Note: the PDK is modified. The flow below ran on IHP SG13G2 with a modified .lib file, in which the cells' delays, pin capacitances and power were randomly rescaled. The results are therefore not those of the original IHP SG13G2. The other PDK files (.lef, .gds, wire RC) are unchanged.

==> config.mk <==
export PLATFORM = ihp-sg13g2
export DESIGN_NAME = facerecog_window_scheduler
export DESIGN_NICKNAME = d
export VERILOG_FILES = /design/src/rtl/facerecog_window_scheduler.sv
export SDC_FILE = /design/constraint.sdc
export NUM_CORES = 1
export LEC_CHECK = 0
export BUFFER_PORTS_ARGS = -buffer_cell sg13g2_buf_2
export CAP_MARGIN = 20
export CORE_MARGIN = 24
export CORE_UTILIZATION = 35
export DETAILED_ROUTE_END_ITERATION = 12
export HOLD_SLACK_MARGIN = 0.05
export LIB_FILES = /design/modified/sg13g2_stdcell_typ_1p20V_25C.lib
export PLACE_DENSITY = 0.59
export SLEW_MARGIN = 20
export SYNTH_ARGS = -nofsm -noshare
export SYNTH_HDL_FRONTEND = slang
export SYNTH_SLANG_ARGS = --single-unit
export TNS_END_PERCENT = 100
==> constraint.sdc <==
create_clock -name CLK -period 4.05 [get_ports CLK]
set_input_delay 0.2025 -clock CLK [delete_from_list [all_inputs] [get_ports CLK]]
set_output_delay 0.2025 -clock CLK [all_outputs]
set_load 0.02 [all_outputs]
==> src/rtl/facerecog_window_scheduler.sv <==
// Raster-scans a WINxWIN window over the integral image, loads each window into the
// classifier kernel, and reports detected windows. Optional watchdog: FACERECOG_SCHED_TIMEOUT_EN.
module facerecog_window_scheduler #(
    parameter int IMG_W       = 320,
    parameter int IMG_H       = 240,
    parameter int WIN         = 20,
    parameter int STEP        = 4,
    parameter int DATA_W      = 17,
    parameter int TIMEOUT_CYC = 65535
) (
    input  logic              CLK,
    input  logic              RESET,
    input  logic              start,
    output logic              busy,
    output logic              done,
    output logic              mem_rd_en,
    output logic [9:0]        mem_x,
    output logic [8:0]        mem_y,
    input  logic [DATA_W-1:0] mem_rd_data,
    output logic              k_reset_n,
    output logic [DATA_W-1:0] k_integral_input,
    output logic [4:0]        k_address_i,
    output logic [4:0]        k_address_j,
    output logic              k_read_write,
    output logic              k_in_valid,
    output logic              k_out_ready,
    output logic [9:0]        k_pos_x,
    output logic [8:0]        k_pos_y,
    input  logic              k_out_valid,
    input  logic              k_detected,
    input  logic              k_failed,
    output logic              det_valid,
    output logic [9:0]        det_x,
    output logic [8:0]        det_y,
    input  logic              det_ready,
    output logic [15:0]       det_count,
    output logic              timeout_err
);
    // Last scanned origin: largest multiple of STEP that still fits a whole window.
    localparam logic [9:0] X_LAST   = 10'(((IMG_W - WIN) / STEP) * STEP);
    localparam logic [8:0] Y_LAST   = 9'(((IMG_H - WIN) / STEP) * STEP);
    localparam logic [4:0] IDX_LAST = 5'(WIN - 1);

    typedef enum logic [2:0] {IDLE, LOAD, ARM, RUN, REPORT, ADVANCE, DONE} state_t;
    state_t state_reg, state_next;

    logic [9:0]  win_x_reg;
    logic [8:0]  win_y_reg;
    logic [4:0]  rd_i_reg, rd_j_reg, wr_i_reg, wr_j_reg;
    logic        rd_done_reg, wr_valid_reg, arm_phase_reg;
    logic [15:0] det_count_reg;
    logic        rd_en, verdict, timeout_hit;

    assign verdict = k_out_valid && (k_detected || k_failed);

    always_ff @(posedge CLK or negedge RESET) begin
        if (!RESET) state_reg <= IDLE;
        else        state_reg <= state_next;
    end

    always_comb begin
        state_next  = state_reg;
        busy        = 1'b1;
        done        = 1'b0;
        rd_en       = 1'b0;
        k_reset_n   = 1'b0;
        k_out_ready = 1'b0;
        det_valid   = 1'b0;
        case (state_reg)
            IDLE: begin
                busy = 1'b0;
                if (start) state_next = LOAD;
            end
            LOAD: begin
                rd_en = !rd_done_reg;
                if (rd_done_reg) state_next = ARM;
            end
            ARM: begin
                if (arm_phase_reg) begin
                    k_reset_n   = 1'b1;
                    k_out_ready = 1'b1;
                    state_next  = RUN;
                end
            end
            RUN: begin
                k_reset_n   = 1'b1;
                k_out_ready = 1'b1;
                // Detected wins when the kernel raises both flags.
                if (verdict)          state_next = k_detected ? REPORT : ADVANCE;
                else if (timeout_hit) state_next = ADVANCE;
            end
            REPORT: begin
                det_valid = 1'b1;
                if (det_ready) state_next = ADVANCE;
            end
            ADVANCE: state_next = (win_x_reg < X_LAST || win_y_reg < Y_LAST) ? LOAD : DONE;
            DONE: begin
                busy       = 1'b0;
                done       = 1'b1;
                state_next = IDLE;
            end
            default: state_next = IDLE;
        endcase
    end

    always_ff @(posedge CLK or negedge RESET) begin
        if (!RESET) begin
            win_x_reg     <= '0;
            win_y_reg     <= '0;
            rd_i_reg      <= '0;
            rd_j_reg      <= '0;
            rd_done_reg   <= 1'b0;
            wr_i_reg      <= '0;
            wr_j_reg      <= '0;
            wr_valid_reg  <= 1'b0;
            arm_phase_reg <= 1'b0;
            det_count_reg <= '0;
        end else begin
            // Write side trails the read side by the one-cycle memory latency.
            wr_valid_reg  <= rd_en;
            wr_i_reg      <= rd_i_reg;
            wr_j_reg      <= rd_j_reg;
            arm_phase_reg <= (state_reg == ARM) && !arm_phase_reg;

            if (state_reg != LOAD) begin
                rd_i_reg    <= '0;
                rd_j_reg    <= '0;
                rd_done_reg <= 1'b0;
            end else if (rd_en) begin
                if (rd_j_reg == IDX_LAST) begin
                    rd_j_reg <= '0;
                    if (rd_i_reg == IDX_LAST) rd_done_reg <= 1'b1;
                    else                      rd_i_reg    <= rd_i_reg + 5'd1;
                end else begin
                    rd_j_reg <= rd_j_reg + 5'd1;
                end
            end

            case (state_reg)
                IDLE: begin
                    if (start) begin
                        win_x_reg     <= '0;
                        win_y_reg     <= '0;
                        det_count_reg <= '0;
                    end
                end
                REPORT: begin
                    if (det_ready && det_count_reg != 16'hFFFF)
                        det_count_reg <= det_count_reg + 16'd1;
                end
                ADVANCE: begin
                    if (win_x_reg < X_LAST) begin
                        win_x_reg <= win_x_reg + 10'(STEP);
                    end else if (win_y_reg < Y_LAST) begin
                        win_x_reg <= '0;
                        win_y_reg <= win_y_reg + 9'(STEP);
                    end
                end
                default: ;
            endcase
        end
    end

    assign mem_rd_en        = rd_en;
    assign mem_x            = rd_en ? win_x_reg + {5'd0, rd_j_reg} : '0;
    assign mem_y            = rd_en ? win_y_reg + {4'd0, rd_i_reg} : '0;
    assign k_in_valid       = wr_valid_reg;
    assign k_read_write     = wr_valid_reg;
    assign k_integral_input = wr_valid_reg ? mem_rd_data : '0;
    assign k_address_i      = wr_valid_reg ? wr_i_reg : '0;
    assign k_address_j      = wr_valid_reg ? wr_j_reg : '0;
    assign k_pos_x          = win_x_reg;
    assign k_pos_y          = win_y_reg;
    assign det_x            = det_valid ? win_x_reg : '0;
    assign det_y            = det_valid ? win_y_reg : '0;
    assign det_count        = det_count_reg;

`ifdef FACERECOG_SCHED_TIMEOUT_EN
    localparam int WD_W = $clog2(TIMEOUT_CYC + 1);
    logic [WD_W-1:0] wd_cnt_reg;
    logic            timeout_err_reg;

    assign timeout_hit = (state_reg == RUN) && (wd_cnt_reg == WD_W'(TIMEOUT_CYC - 1));

    always_ff @(posedge CLK or negedge RESET) begin
        if (!RESET) begin
            wd_cnt_reg      <= '0;
            timeout_err_reg <= 1'b0;
        end else begin
            if (state_reg == RUN) wd_cnt_reg <= wd_cnt_reg + 1'b1;
            else                  wd_cnt_reg <= '0;
            if (state_reg == IDLE && start)  timeout_err_reg <= 1'b0;
            else if (timeout_hit && !verdict) timeout_err_reg <= 1'b1;
        end
    end

    assign timeout_err = timeout_err_reg;
`else
    assign timeout_hit = 1'b0;
    assign timeout_err = 1'b0;
`endif
endmodule

==> ihp-sg13g2_excerpts/config.mk <==
# From ihp-sg13g2/config.mk (excerpt)
# The design's config.mk overrides what is set with ?=.
export DONT_USE_CELLS += \
sg13g2_lgcp_1 \
sg13g2_sighold \
sg13g2_slgcp_1 \
sg13g2_dfrbp_2
export MIN_ROUTING_LAYER    ?= Metal2
export MAX_ROUTING_LAYER    ?= Metal5
==> ihp-sg13g2_excerpts/tech.lef <==
# From ihp-sg13g2/lef/sg13g2_tech.lef (excerpt)
LAYER Metal2
  TYPE ROUTING ;
  DIRECTION VERTICAL ;
  PITCH 0.48 ;
  WIDTH 0.20 ;
END Metal2
LAYER Metal3
  TYPE ROUTING ;
  DIRECTION HORIZONTAL ;
  PITCH 0.42 ;
  WIDTH 0.20 ;
END Metal3
LAYER Metal4
  TYPE ROUTING ;
  DIRECTION VERTICAL ;
  PITCH 0.48 ;
  WIDTH 0.20 ;
END Metal4
LAYER Metal5
  TYPE ROUTING ;
  DIRECTION HORIZONTAL ;
  PITCH 0.42 ;
  WIDTH 0.20 ;
END Metal5
# From ihp-sg13g2/lef/sg13g2_stdcell.lef (excerpt)
SITE CoreSite
  CLASS CORE ;
  SIZE 0.48 BY 3.78 ;
END CoreSite
==> ihp-sg13g2_excerpts/setRC.tcl <==
# From ihp-sg13g2/setRC.tcl (excerpt)
# Resistance in kohm and capacitance in pF, per um of wire. Final timing uses extracted values instead.
set_layer_rc -layer Metal2 -resistance 2.53519E-03 -capacitance 1.69121E-04
set_layer_rc -layer Metal3 -resistance 1.54329E-03 -capacitance 1.82832E-04
set_layer_rc -layer Metal4 -resistance 6.31424E-04 -capacitance 1.66454E-04
set_layer_rc -layer Metal5 -resistance 6.84051E-04 -capacitance 8.57431E-05
set_wire_rc -signal -resistance 2.07259E-03 -capacitance 1.73072E-04
set_wire_rc -clock -resistance 2.48603E-03 -capacitance 1.44812E-04
==> ihp-sg13g2_excerpts/modified/cells.lib <==
/* Modified .lib (not the original IHP SG13G2 values) */
/* Excerpt of the modified library that the flow read. Cells: for some kinds of gate, the type with
   the most instances after synthesis of the first run. It also covers part of the worst setup path
   after synthesis of the first run. Delay tables are given for some arcs of that path, cut to the
   rows and columns near its slews and loads. Where several tables fit an arc's edges, the slowest
   sets its delay; tables that set no delay on this path are left out. The other tables are samples,
   cut to their first index points. Other cells, attributes and tables are omitted. */
/* /design/modified/sg13g2_stdcell_typ_1p20V_25C.lib (modified) */
library (sg13g2_stdcell_typ_1p20V_25C) {
  delay_model : table_lookup;
  capacitive_load_unit (1,pf);
  leakage_power_unit : "1pW";
  time_unit : "1ns";
  voltage_unit : "1V";
  input_threshold_pct_fall : 50;
  input_threshold_pct_rise : 50;
  nom_voltage : 1.2;
  output_threshold_pct_fall : 50;
  output_threshold_pct_rise : 50;
  slew_lower_threshold_pct_fall : 20;
  slew_lower_threshold_pct_rise : 20;
  slew_upper_threshold_pct_fall : 80;
  slew_upper_threshold_pct_rise : 80;
  power_lut_template (POWER_7x7ds1) {
    variable_1 : input_transition_time;
    variable_2 : total_output_net_capacitance;
  }
  lu_table_template (TIMING_DELAY_7x7ds1) {
    variable_1 : input_net_transition;
    variable_2 : total_output_net_capacitance;
  }
  power_lut_template (passive_POWER_7x1ds1) {
    variable_1 : input_transition_time;
  }
  cell (sg13g2_a21oi_1) {
    area : 9.072;
    cell_leakage_power : 154.544;
    pin (Y) {
      direction : "output";
      function : "!((A1*A2)+B1)";
      timing () {
        related_pin : "B1";
        timing_sense : negative_unate;
        timing_type : combinational;
        when : "(A1 * !A2)";
        cell_rise (TIMING_DELAY_7x7ds1) {
          index_1 ("0.0186, 0.0966");
          index_2 ("0.001, 0.0234");
          values ( \
            "0.0384991, 0.154757", \
            "0.0621826, 0.185414" \
          );
        }
      }
    }
    pin (A1) {
      direction : "input";
      capacitance : 0.00328517;
    }
    pin (A2) {
      direction : "input";
      capacitance : 0.00332394;
    }
    pin (B1) {
      direction : "input";
      capacitance : 0.00313734;
    }
  }
  cell (sg13g2_and2_1) {
    area : 9.072;
    cell_leakage_power : 148.619;
    pin (X) {
      direction : "output";
      function : "(A*B)";
      timing () {
        related_pin : "A";
        timing_sense : positive_unate;
        timing_type : combinational;
        cell_rise (TIMING_DELAY_7x7ds1) {
          index_1 ("0.0186, 0.0966");
          index_2 ("0.001, 0.0234, 0.039");
          values ( \
            "0.0570158, 0.116171, 0.153755", \
            "0.084699, 0.144691, 0.18221" \
          );
        }
      }
      internal_power () {
        related_pin : "B";
        rise_power (POWER_7x7ds1) {
          index_1 ("0.0186, 0.0966, 0.174");
          index_2 ("0.001, 0.0234");
          values ( \
            "0.0100123, 0.010528", \
            "0.00969643, 0.0101581", \
            "0.00963889, 0.0100237" \
          );
        }
      }
    }
    pin (A) {
      direction : "input";
      capacitance : 0.00259341;
    }
    pin (B) {
      direction : "input";
      capacitance : 0.00258684;
    }
  }
  cell (sg13g2_buf_1) {
    area : 7.2576;
    cell_leakage_power : 163.269;
    pin (X) {
      direction : "output";
      function : "A";
    }
    pin (A) {
      direction : "input";
      capacitance : 0.00296504;
    }
  }
  cell (sg13g2_buf_2) {
    area : 9.072;
    pin (X) {
      direction : "output";
      function : "A";
      timing () {
        related_pin : "A";
        timing_sense : positive_unate;
        timing_type : combinational;
        cell_fall (TIMING_DELAY_7x7ds1) {
          index_1 ("0.0186, 0.0966, 0.174");
          index_2 ("0.001, 0.0468");
          values ( \
            "0.0909611, 0.182626", \
            "0.14502, 0.238622", \
            "0.180561, 0.277001" \
          );
        }
      }
    }
    pin (A) {
      direction : "input";
      capacitance : 0.00343123;
    }
  }
  cell (sg13g2_dfrbpq_1) {
    area : 48.9888;
    cell_leakage_power : 607.514;
    pin (Q) {
      direction : "output";
      function : "IQ";
      timing () {
        related_pin : "CLK";
        timing_sense : non_unate;
        timing_type : rising_edge;
        cell_fall (TIMING_DELAY_7x7ds1) {
          index_1 ("0.0186, 0.0966");
          index_2 ("0.001, 0.0234, 0.039");
          values ( \
            "0.138857, 0.188206, 0.219358", \
            "0.172705, 0.222168, 0.253443" \
          );
        }
      }
    }
    pin (CLK) {
      direction : "input";
      capacitance : 0.00357289;
      internal_power () {
        rise_power (passive_POWER_7x1ds1) {
          index_1 ("0.0186, 0.0966, 0.174");
          values ( \
            "0.00784323, 0.00756895, 0.0075877" \
          );
        }
      }
    }
    pin (D) {
      direction : "input";
      capacitance : 0.00183131;
    }
    pin (RESET_B) {
      direction : "input";
      capacitance : 0.00656179;
    }
    ff (IQ,IQN) {
      clear : "RESET_B'";
      clocked_on : "CLK";
      next_state : "D";
    }
  }
  cell (sg13g2_inv_1) {
    area : 5.4432;
    cell_leakage_power : 78.754;
    pin (Y) {
      direction : "output";
      function : "!(A)";
      timing () {
        related_pin : "A";
        timing_sense : negative_unate;
        timing_type : combinational;
        cell_rise (TIMING_DELAY_7x7ds1) {
          index_1 ("0.0186, 0.0966");
          index_2 ("0.001, 0.0234, 0.039, 0.0648, 0.108");
          values ( \
            "0.0197421, 0.081501, 0.123012, 0.191534, 0.306149", \
            "0.0382401, 0.122284, 0.165448, 0.234193, 0.34891" \
          );
        }
      }
    }
    pin (A) {
      direction : "input";
      capacitance : 0.0041578;
    }
  }
  cell (sg13g2_mux2_1) {
    area : 18.144;
    cell_leakage_power : 325.167;
    pin (X) {
      direction : "output";
      function : "(!S*A0)+(S*A1)";
      timing () {
        related_pin : "A0";
        timing_sense : positive_unate;
        timing_type : combinational;
        cell_rise (TIMING_DELAY_7x7ds1) {
          index_1 ("0.0186, 0.0966");
          index_2 ("0.001, 0.0234");
          values ( \
            "0.099536, 0.188509", \
            "0.144279, 0.233672" \
          );
        }
      }
    }
    pin (A0) {
      direction : "input";
      capacitance : 0.00414302;
    }
    pin (A1) {
      direction : "input";
      capacitance : 0.00429807;
    }
    pin (S) {
      direction : "input";
      capacitance : 0.00752496;
    }
  }
  cell (sg13g2_nand2_1) {
    area : 7.2576;
    cell_leakage_power : 151.117;
    pin (Y) {
      direction : "output";
      function : "!(A*B)";
    }
    pin (A) {
      direction : "input";
      capacitance : 0.00294365;
    }
    pin (B) {
      direction : "input";
      capacitance : 0.00303768;
    }
  }
  cell (sg13g2_nand3b_1) {
    area : 12.7008;
    pin (Y) {
      direction : "output";
      function : "!(!A_N*B*C)";
      timing () {
        related_pin : "C";
        timing_sense : negative_unate;
        timing_type : combinational;
        cell_fall (TIMING_DELAY_7x7ds1) {
          index_1 ("0.0186, 0.0966, 0.174");
          index_2 ("0.001, 0.0234, 0.039");
          values ( \
            "0.0710769, 0.231647, 0.341641", \
            "0.100562, 0.267802, 0.378386", \
            "0.120277, 0.298573, 0.410596" \
          );
        }
      }
    }
    pin (A_N) {
      direction : "input";
      capacitance : 0.00226701;
    }
    pin (B) {
      direction : "input";
      capacitance : 0.00303255;
    }
    pin (C) {
      direction : "input";
      capacitance : 0.00304964;
    }
  }
  cell (sg13g2_nor2_1) {
    area : 7.2576;
    cell_leakage_power : 109.459;
    pin (Y) {
      direction : "output";
      function : "!(A+B)";
      timing () {
        related_pin : "A";
        timing_sense : negative_unate;
        timing_type : combinational;
        cell_rise (TIMING_DELAY_7x7ds1) {
          index_1 ("0.0186, 0.0966");
          index_2 ("0.001, 0.0234, 0.039");
          values ( \
            "0.0553712, 0.22825, 0.346759", \
            "0.086606, 0.269333, 0.38824" \
          );
        }
      }
      internal_power () {
        related_pin : "B";
        rise_power (POWER_7x7ds1) {
          index_1 ("0.0186, 0.0966");
          index_2 ("0.001, 0.0234, 0.039");
          values ( \
            "0.00161027, 0.00191146, 0.00191327", \
            "0.00155014, 0.00172886, 0.00175447" \
          );
        }
      }
    }
    pin (A) {
      direction : "input";
      capacitance : 0.00389207;
    }
    pin (B) {
      direction : "input";
      capacitance : 0.0037364;
    }
  }
  cell (sg13g2_o21ai_1) {
    area : 9.072;
    cell_leakage_power : 129.173;
    pin (Y) {
      direction : "output";
      function : "!((A1+A2)*B1)";
      timing () {
        related_pin : "A1";
        timing_sense : negative_unate;
        timing_type : combinational;
        cell_rise (TIMING_DELAY_7x7ds1) {
          index_1 ("0.0186, 0.0966");
          index_2 ("0.001, 0.0234, 0.039");
          values ( \
            "0.0541416, 0.181138, 0.268097", \
            "0.0772321, 0.207386, 0.294574" \
          );
        }
      }
    }
    pin (A1) {
      direction : "input";
      capacitance : 0.00380985;
    }
    pin (A2) {
      direction : "input";
      capacitance : 0.00377488;
    }
    pin (B1) {
      direction : "input";
      capacitance : 0.00362688;
    }
  }
  cell (sg13g2_or2_1) {
    area : 9.072;
    cell_leakage_power : 229.79;
    pin (X) {
      direction : "output";
      function : "(A+B)";
      timing () {
        related_pin : "B";
        timing_sense : positive_unate;
        timing_type : combinational;
        cell_fall (TIMING_DELAY_7x7ds1) {
          index_1 ("0.0966, 0.174");
          index_2 ("0.001, 0.0234");
          values ( \
            "0.145112, 0.225854", \
            "0.172993, 0.255599" \
          );
        }
      }
    }
    pin (A) {
      direction : "input";
      capacitance : 0.00288844;
    }
    pin (B) {
      direction : "input";
      capacitance : 0.00268763;
    }
  }
  cell (sg13g2_tielo) {
    area : 7.2576;
    cell_leakage_power : 65.9467;
    pin (L_LO) {
      direction : "output";
      function : "0";
    }
  }
  cell (sg13g2_xnor2_1) {
    area : 14.5152;
    cell_leakage_power : 290.203;
    pin (Y) {
      direction : "output";
      function : "!(A^B)";
      timing () {
        related_pin : "A";
        timing_sense : non_unate;
        timing_type : combinational;
        cell_rise (TIMING_DELAY_7x7ds1) {
          index_1 ("0.0186, 0.0966");
          index_2 ("0.001, 0.0234, 0.039");
          values ( \
            "0.0495005, 0.169638, 0.251476", \
            "0.0745634, 0.198911, 0.28108" \
          );
        }
      }
    }
    pin (A) {
      direction : "input";
      capacitance : 0.00663371;
    }
    pin (B) {
      direction : "input";
      capacitance : 0.00600421;
    }
  }
}
The following results are with the modified .lib, not the original.
## Use of the excerpt's cells after synthesis of the first run

Instances and area:

| cell | count | total area (um2) |
|---|---|---|
| dfrbpq_1 | 56 | 2743.4 |
| nor2_1 | 49 | 355.6 |
| and2_1 | 47 | 426.4 |
| o21ai_1 | 28 | 254.0 |
| nand2_1 | 26 | 188.7 |
| a21oi_1 | 25 | 226.8 |
| inv_1 | 25 | 136.1 |
| buf_1 | 21 | 152.4 |
| xnor2_1 | 18 | 261.3 |
| buf_2 | 9 | 81.6 |
| or2_1 | 7 | 63.5 |
| mux2_1 | 4 | 72.6 |
| nand3b_1 | 4 | 50.8 |
| tielo | 1 | 7.3 |
| other types (20) | 132 | 1552.8 |
| total | 452 | 6573.2 |

## Worst setup path after synthesis of the first run, arc by arc

No wires, ideal clock.

- Path kind: flip-flop to output port
- Launch clock arrival: 0.0000 ns

Arc by arc:

| cell | timing arc | transitions | slew at the input (ns) | load capacitance (pF) | cell delay (ns) |
|---|---|---|---|---|---|
| dfrbpq_1 | CLK->Q | rise->fall | 0.0000 | 0.0256 | 0.1845 |
| buf_16 | A->X | fall->fall | 0.0767 | 0.0338 | 0.1440 |
| inv_1 | A->Y | fall->rise | 0.0361 | 0.0135 | 0.0610 |
| nand3b_1 | C->Y | rise->fall | 0.0620 | 0.0095 | 0.1495 |
| or2_1 | B->X | fall->fall | 0.1253 | 0.0034 | 0.1641 |
| buf_2 | A->X | fall->fall | 0.0389 | 0.0166 | 0.1364 |
| inv_1 | A->Y | fall->rise | 0.0579 | 0.0405 | 0.1484 |
| nand2_1 | A->Y | rise->fall | 0.1648 | 0.0031 | 0.0902 |
| a21oi_1 | B1->Y | fall->rise | 0.0660 | 0.0200 | 0.1551 |

- Data arrival time: 1.2332 ns
- Required time: 3.8475 ns
- Setup slack: 2.6143 ns

The following results are with the modified .lib, not the original.
==> impl_metrics.json, run 1 <==
{
  "clock_sinks": 56,
  "start_kind": "register",
  "worstPathRequired_ns": 3.85,
  "start_util_pct": 36.3,
  "slew_violations": 0,
  "hold_path_class": "primary input to asynchronous set/reset pin",
  "drt-wirelength-per-cell_um": 28.4,
  "drv_fanout": 0,
  "die_w_um": 185,
  "peakVddDrop_mv": 2.59,
  "regArea_um2": 2740,
  "cp.arrival_ns": 2.32,
  "cp_slowest_cell": "or2_1",
  "cap_violations": 0,
  "largest_reg_flops": 16,
  "antenna_found_initial": 0,
  "overflow": 0,
  "ys_warn_count": 1,
  "cts_root_buffer": "buf_4",
  "syn_inst": 452,
  "ant_nets": 0,
  "crit_fanout": 7,
  "setup_slack_ns": 1.52,
  "drive_above_1_share_pct": 23.7,
  "ios": 133,
  "tap_cells": 0,
  "vias_per_cell": 5.96,
  "ys_ff_latch": 56,
  "cpLargestDelayFamily": "buffers and inverters",
  "setup_viol": 0,
  "antenna_cells": 0,
  "clk_pin_slew_worst_paths_ns": 0.09,
  "dr.first_iter.drc_count": 180,
  "pwr-share-comb_pct": 43.4,
  "critPathBufInv": 5,
  "period_minus_slack_ns": 2.53,
  "n_fill_cell": 1151,
  "drc": 0,
  "first_global_vias": 3541,
  "total_power_uw": 1730,
  "grt_use_total_pct": 6.34,
  "worstPathCellList": "inv_1 -> nand3b_1 -> or2_1 -> buf_1 -> inv_1 -> buf_1 -> and3_1 -> buf_2",
  "syn2layout_area_growth_pct": 16.4,
  "worst_pin_slew_ns": 0.506,
  "routed_wl_um": 16600,
  "netlist_area_um2": 6570,
  "post-cts-setup-buffers": 0,
  "drt_first_pass_iters": 4,
  "multi_input_area_um2": 3230,
  "die_area_um2": 34200,
  "ys_types": 34,
  "max_stage_delay_ns": 0.34,
  "power_switching_uw": 740,
  "setup_tns_ns": 0,
  "syn-mean-instance-area_um2": 14.5,
  "grt_first_pass_wirelength_um": 24600,
  "power.density_nw_per_um2": 226,
  "gp_congestion": 0.637,
  "numPortBuffers": 121,
  "post-route-period-util_pct": 62.4,
  "core_area_um2": 18100,
  "final_common_cell": "buf_2",
  "route.metal4.wl_um": 200,
  "netlist_top_cells_area": "dfrbpq_1 (42%), and2_1 (6.5%), nor2_1 (5.4%), xnor2_1 (4.0%), o21ai_1 (3.9%)",
  "hpwlAfterDp_um": 13600,
  "p_leak_uw": 0.801,
  "switching_share_pct": 42.7,
  "clk_latency_ns": 0.40,
  "synth_flop_cell": "dfrbpq_1",
  "ys_seq_area_share_pct": 41.7,
  "max_freq_ghz": 0.396,
  "dp_slack_ns": 1.94,
  "grt_max_degree": 9,
  "die_h_um": 185,
  "hold_viol_final": 0,
  "fp-row-count": 35,
  "p_clk_share_pct": 12.0,
  "status": "finished, final reports clean",
  "cts.path.max_buffers": 2,
  "rsz0062_at_grt": "false",
  "cts_buffers": 9,
  "p_int_uw": 992,
  "via_count": 3477,
  "layout_common_cells": "buf_2 (121), dfrbpq_1 (56), nor2_1 (49), and2_1 (47), buf_1 (31)",
  "cts_tree": "built",
  "holdBufCountCts": 0,
  "wl_metal3_um": 8050,
  "p_seq_share_pct": 44.6,
  "fin_nets": 609,
  "worstSetupPathType": "register to primary output",
  "h-tree-depth": 3,
  "fin_skew_ns": 0.00742,
  "slew_headroom_pct": 79.8,
  "metal2_length_um": 8310,
  "endpoint_kind": "primary output",
  "ctsResizeCount": 0,
  "yosysTopAreaCell": "dfrbpq_1",
  "yosys.area.top_type_share_pct": 41.7
}
## power groups by stage
stage               Combinational (uW)  Clock, uW  Sequential, uW
finish                             752        209             773
floorplan                          467          0             790
global route                       823        238             789
global placement                   755          0             786
CTS                                764        217             774
detailed placement                 759          0             789
## metal layers
layer / part of all wire, % / vias up / global-route usage [%]
Metal5: 0 / - / 0
Metal4: 1.2 / 0 / 0.0528
Metal3: 49 / 45 / 10.8
Metal2: 50 / 1625 / 14.9
Metal1: - / 1807 / -
## worst paths after layout
check	startpoint	to	slack [ns]	cells past startpoint
worst max-delay path	state_reg[1]$_DFFE_PN0P_	mem_y[5]	1.52	8
worst min-delay path	RESET	wr_i_reg[4]$_DFF_PN0_	0.1	1
worst max register to register	state_reg[2]$_DFFE_PN0P_	det_count[10]$_DFFE_PN0P_	1.99	8
worst min register to register	rd_i_reg[1]$_DFFE_PN0P_	wr_i_reg[1]$_DFF_PN0_	0.24	0
max in group asynchronous	RESET	k_pos_x[4]$_DFFE_PN0P_	2.98	3
min in group CLK	det_ready	det_count[0]$_DFFE_PN0P_	0.13	3
## synthesized netlist by cell type (13+ instances only)
cell and number:
a21o_1 13, a21oi_1 25, and2_1 47, buf_1 21, dfrbpq_1 56, inv_1 25, nand2_1 26, nand3_1 15
nor2_1 49, nor3_1 17, o21ai_1 28, xnor2_1 18
## layout make-up
| class | count | share of cell area (%) |
|---|---|---|
| multi-input combinational | 329 | 42.2 |
| sequential | 56 | 35.8 |
| timing repair buffer | 152 | 17.3 |
| inverter | 26 | 1.87 |
| clock buffer | 9 | 1.71 |
| tie | 11 | 1.04 |
## through the flow
stage	util (%)	cells	instance area, um2	hold slack [ns]
final	42.3	583	7650	0.0960
after global routing	42.3	583	7650	0.0556
after CTS	42.3	583	7650	0.0809
after detailed placement	41.6	574	7520	0.222
after global placement	41.6	574	7520	0.217
after floorplan	-	462	6650	0.176
## logic make-up after synthesis
kind of cell / synth area share (%)
and+or+nand+nor: 30.4
buffers and inverters: 8.97
DFF: 41.7
muxes: 1.10
other: 0.110
xor gates and xnor gates: 5.30
AOI/OAI and AO/OA: 12.4
(Power assumes the default switching activity.)
==> inputs of run 2 (changes only) <==
clock period = 2.45 ns   (was 4.05 ns; I/O delays follow)
The following results are with the modified .lib, not the original.
==> run 2 against run 1 <==
- flip-flop and latch count unchanged
- via count unchanged
- clock skew grew 0.0012 ns
- largest power group unchanged
- global-route usage about the same
- combinational power rose by 65%
- largest cell class unchanged
- hold slack improved by 0.0071 ns
- core utilization increased by 0.52 points
- critical endpoint is now mem_y[0]
- register-to-register slack got worse by 1.3 ns
- first-iteration DRC count is 16% higher
- non-clock buffer count up 8
- setup slack lost 1.2 ns
- sequential share of layout area is 0.44 points lower
==> impl_metrics.json, run 2 (same netlist as run 1, synthesis figures left out) <==
{
  "status": "finished, final reports clean",
  "tap_cells": 0,
  "power.density_nw_per_um2": 370,
  "cts_root_buffer": "buf_4",
  "peakVddDrop_mv": 2.50,
  "clk_latency_ns": 0.41,
  "fp-row-count": 35,
  "setup_viol": 0,
  "p_leak_uw": 0.788,
  "multi_input_area_um2": 3230,
  "antenna_cells": 0,
  "start_kind": "register",
  "drv_fanout": 0,
  "drt-wirelength-per-cell_um": 27.7,
  "cpLargestDelayFamily": "simple AND/OR/NAND/NOR gates",
  "max_freq_ghz": 0.476,
  "final_common_cell": "buf_2",
  "drt_first_pass_iters": 4,
  "fin_nets": 617,
  "fin_skew_ns": 0.00857,
  "post-route-period-util_pct": 85.7,
  "cp_slowest_cell": "or2_1",
  "hpwlAfterDp_um": 13500,
  "numPortBuffers": 121,
  "crit_fanout": 7,
  "die_w_um": 185,
  "slew_headroom_pct": 80.8,
  "clk_pin_slew_worst_paths_ns": 0.09,
  "cp.arrival_ns": 1.98,
  "cts_buffers": 9,
  "regArea_um2": 2740,
  "dr.first_iter.drc_count": 208,
  "max_stage_delay_ns": 0.33,
  "h-tree-depth": 3,
  "drc": 0,
  "start_util_pct": 36.3,
  "setup_tns_ns": 0,
  "ant_nets": 0,
  "ios": 133,
  "grt_use_total_pct": 6.38,
  "layout_common_cells": "buf_2 (121), dfrbpq_1 (56), nor2_1 (49), and2_1 (47), buf_1 (35)",
  "drive_above_1_share_pct": 23.4,
  "holdBufCountCts": 4,
  "antenna_found_initial": 0,
  "die_area_um2": 34200,
  "grt_max_degree": 9,
  "cts.path.max_buffers": 2,
  "first_global_vias": 3618,
  "worstSetupPathType": "register to primary output",
  "syn2layout_area_growth_pct": 17.9,
  "worstPathRequired_ns": 2.33,
  "worst_pin_slew_ns": 0.481,
  "ctsResizeCount": 0,
  "dpl-instance-area_um2": 7550,
  "vias_per_cell": 5.88,
  "hold_viol_final": 0,
  "largest_reg_flops": 16,
  "critPathBufInv": 3,
  "endpoint_kind": "primary output",
  "cap_violations": 0,
  "grt_first_pass_wirelength_um": 24800,
  "rsz0062_at_grt": "false",
  "routed_wl_um": 16400,
  "clock_sinks": 56,
  "overflow": 0,
  "core_area_um2": 18100,
  "cts_tree": "built",
  "post-cts-setup-buffers": 0,
  "n_fill_cell": 1180,
  "worstPathCellList": "inv_1 -> nand3b_1 -> or2_1 -> buf_1 -> nor2_1 -> buf_2",
  "die_h_um": 185,
  "via_count": 3477,
  "gp_congestion": 0.641,
  "slew_violations": 0,
  "final_area_um2": 7750,
  "hold_path_class": "primary input to register",
  "period_minus_slack_ns": 2.10
}
==> run 2: cell types whose count changed in the layout (fill, tap and decap cells not counted) <==
cell,before,now
dlygate4sd3_1,0,4
buf_1,31,35
==> run 2: metal layers <==
| metal | up-vias | routed length [um] | GRT usage, % |
|---|---|---|---|
| Metal5 | - | 0 | 0 |
| Metal4 | 0 | 264 | 0 |
| Metal3 | 52 | 7960 | 10.9 |
| Metal2 | 1605 | 8180 | 15.1 |
| Metal1 | 1820 | - | - |
==> run 2: stage by stage <==
| step | cells | hold WS, ns | worst slack (ns) | util (%) | total power [uW] |
|---|---|---|---|---|---|
| after global placement | 578 | 0.212 | 0.801 | 41.7 | 2540 |
| after global routing | 591 | 0.0786 | 0.0929 | 42.8 | 3070 |
| after detailed placement | 578 | 0.215 | 0.752 | 41.7 | 2560 |
| final | 591 | 0.103 | 0.351 | 42.8 | 2860 |
| after floorplan | 462 | 0.176 | 1.09 | - | 2080 |
| after CTS | 591 | 0.0862 | 0.284 | 42.8 | 2900 |
==> run 2: path summary, 6_finish.rpt <==
| check | start | end | slack (ns) | depth (start not counted) |
|---|---|---|---|---|
| max in group asynchronous | RESET | state_reg[1]$_DFFE_PN0P_ | 0.93 | 4 |
| worst max register to register | state_reg[2]$_DFFE_PN0P_ | det_count[14]$_DFFE_PN0P_ | 0.69 | 7 |
| worst min register to register | rd_j_reg[4]$_DFFE_PN0P_ | wr_j_reg[4]$_DFF_PN0_ | 0.23 | 0 |
| min in group asynchronous | RESET | det_count[6]$_DFFE_PN0P_ | 0.56 | 2 |
| worst max-delay path | state_reg[1]$_DFFE_PN0P_ | mem_y[0] | 0.35 | 6 |
| worst min-delay path | k_failed | state_reg[2]$_DFFE_PN0P_ | 0.10 | 4 |
==> run 2: cell type report <==
class	count	share of cell area (%)
Multi-Input combinational cell	329	41.7
Sequential cell	56	35.4
Timing Repair Buffer	160	18.3
Inverter	26	1.85
Clock buffer	9	1.69
Tie cell	11	1.03
==> run 2: worst min-delay path, cell delays in order <==
cell and delay (ns):
buf_2 0.09, o21ai_1 0.10, nor3_1 0.05, or2_1 0.13
==> run 2: power breakdown <==
| part | switching (uW) | internal [uW] | total [uW] |
|---|---|---|---|
| registers | 199 | 1080 | 1280 |
| clock network | 225 | 119 | 345 |
| logic | 793 | 443 | 1240 |
| total | 1220 | 1640 | 2860 |
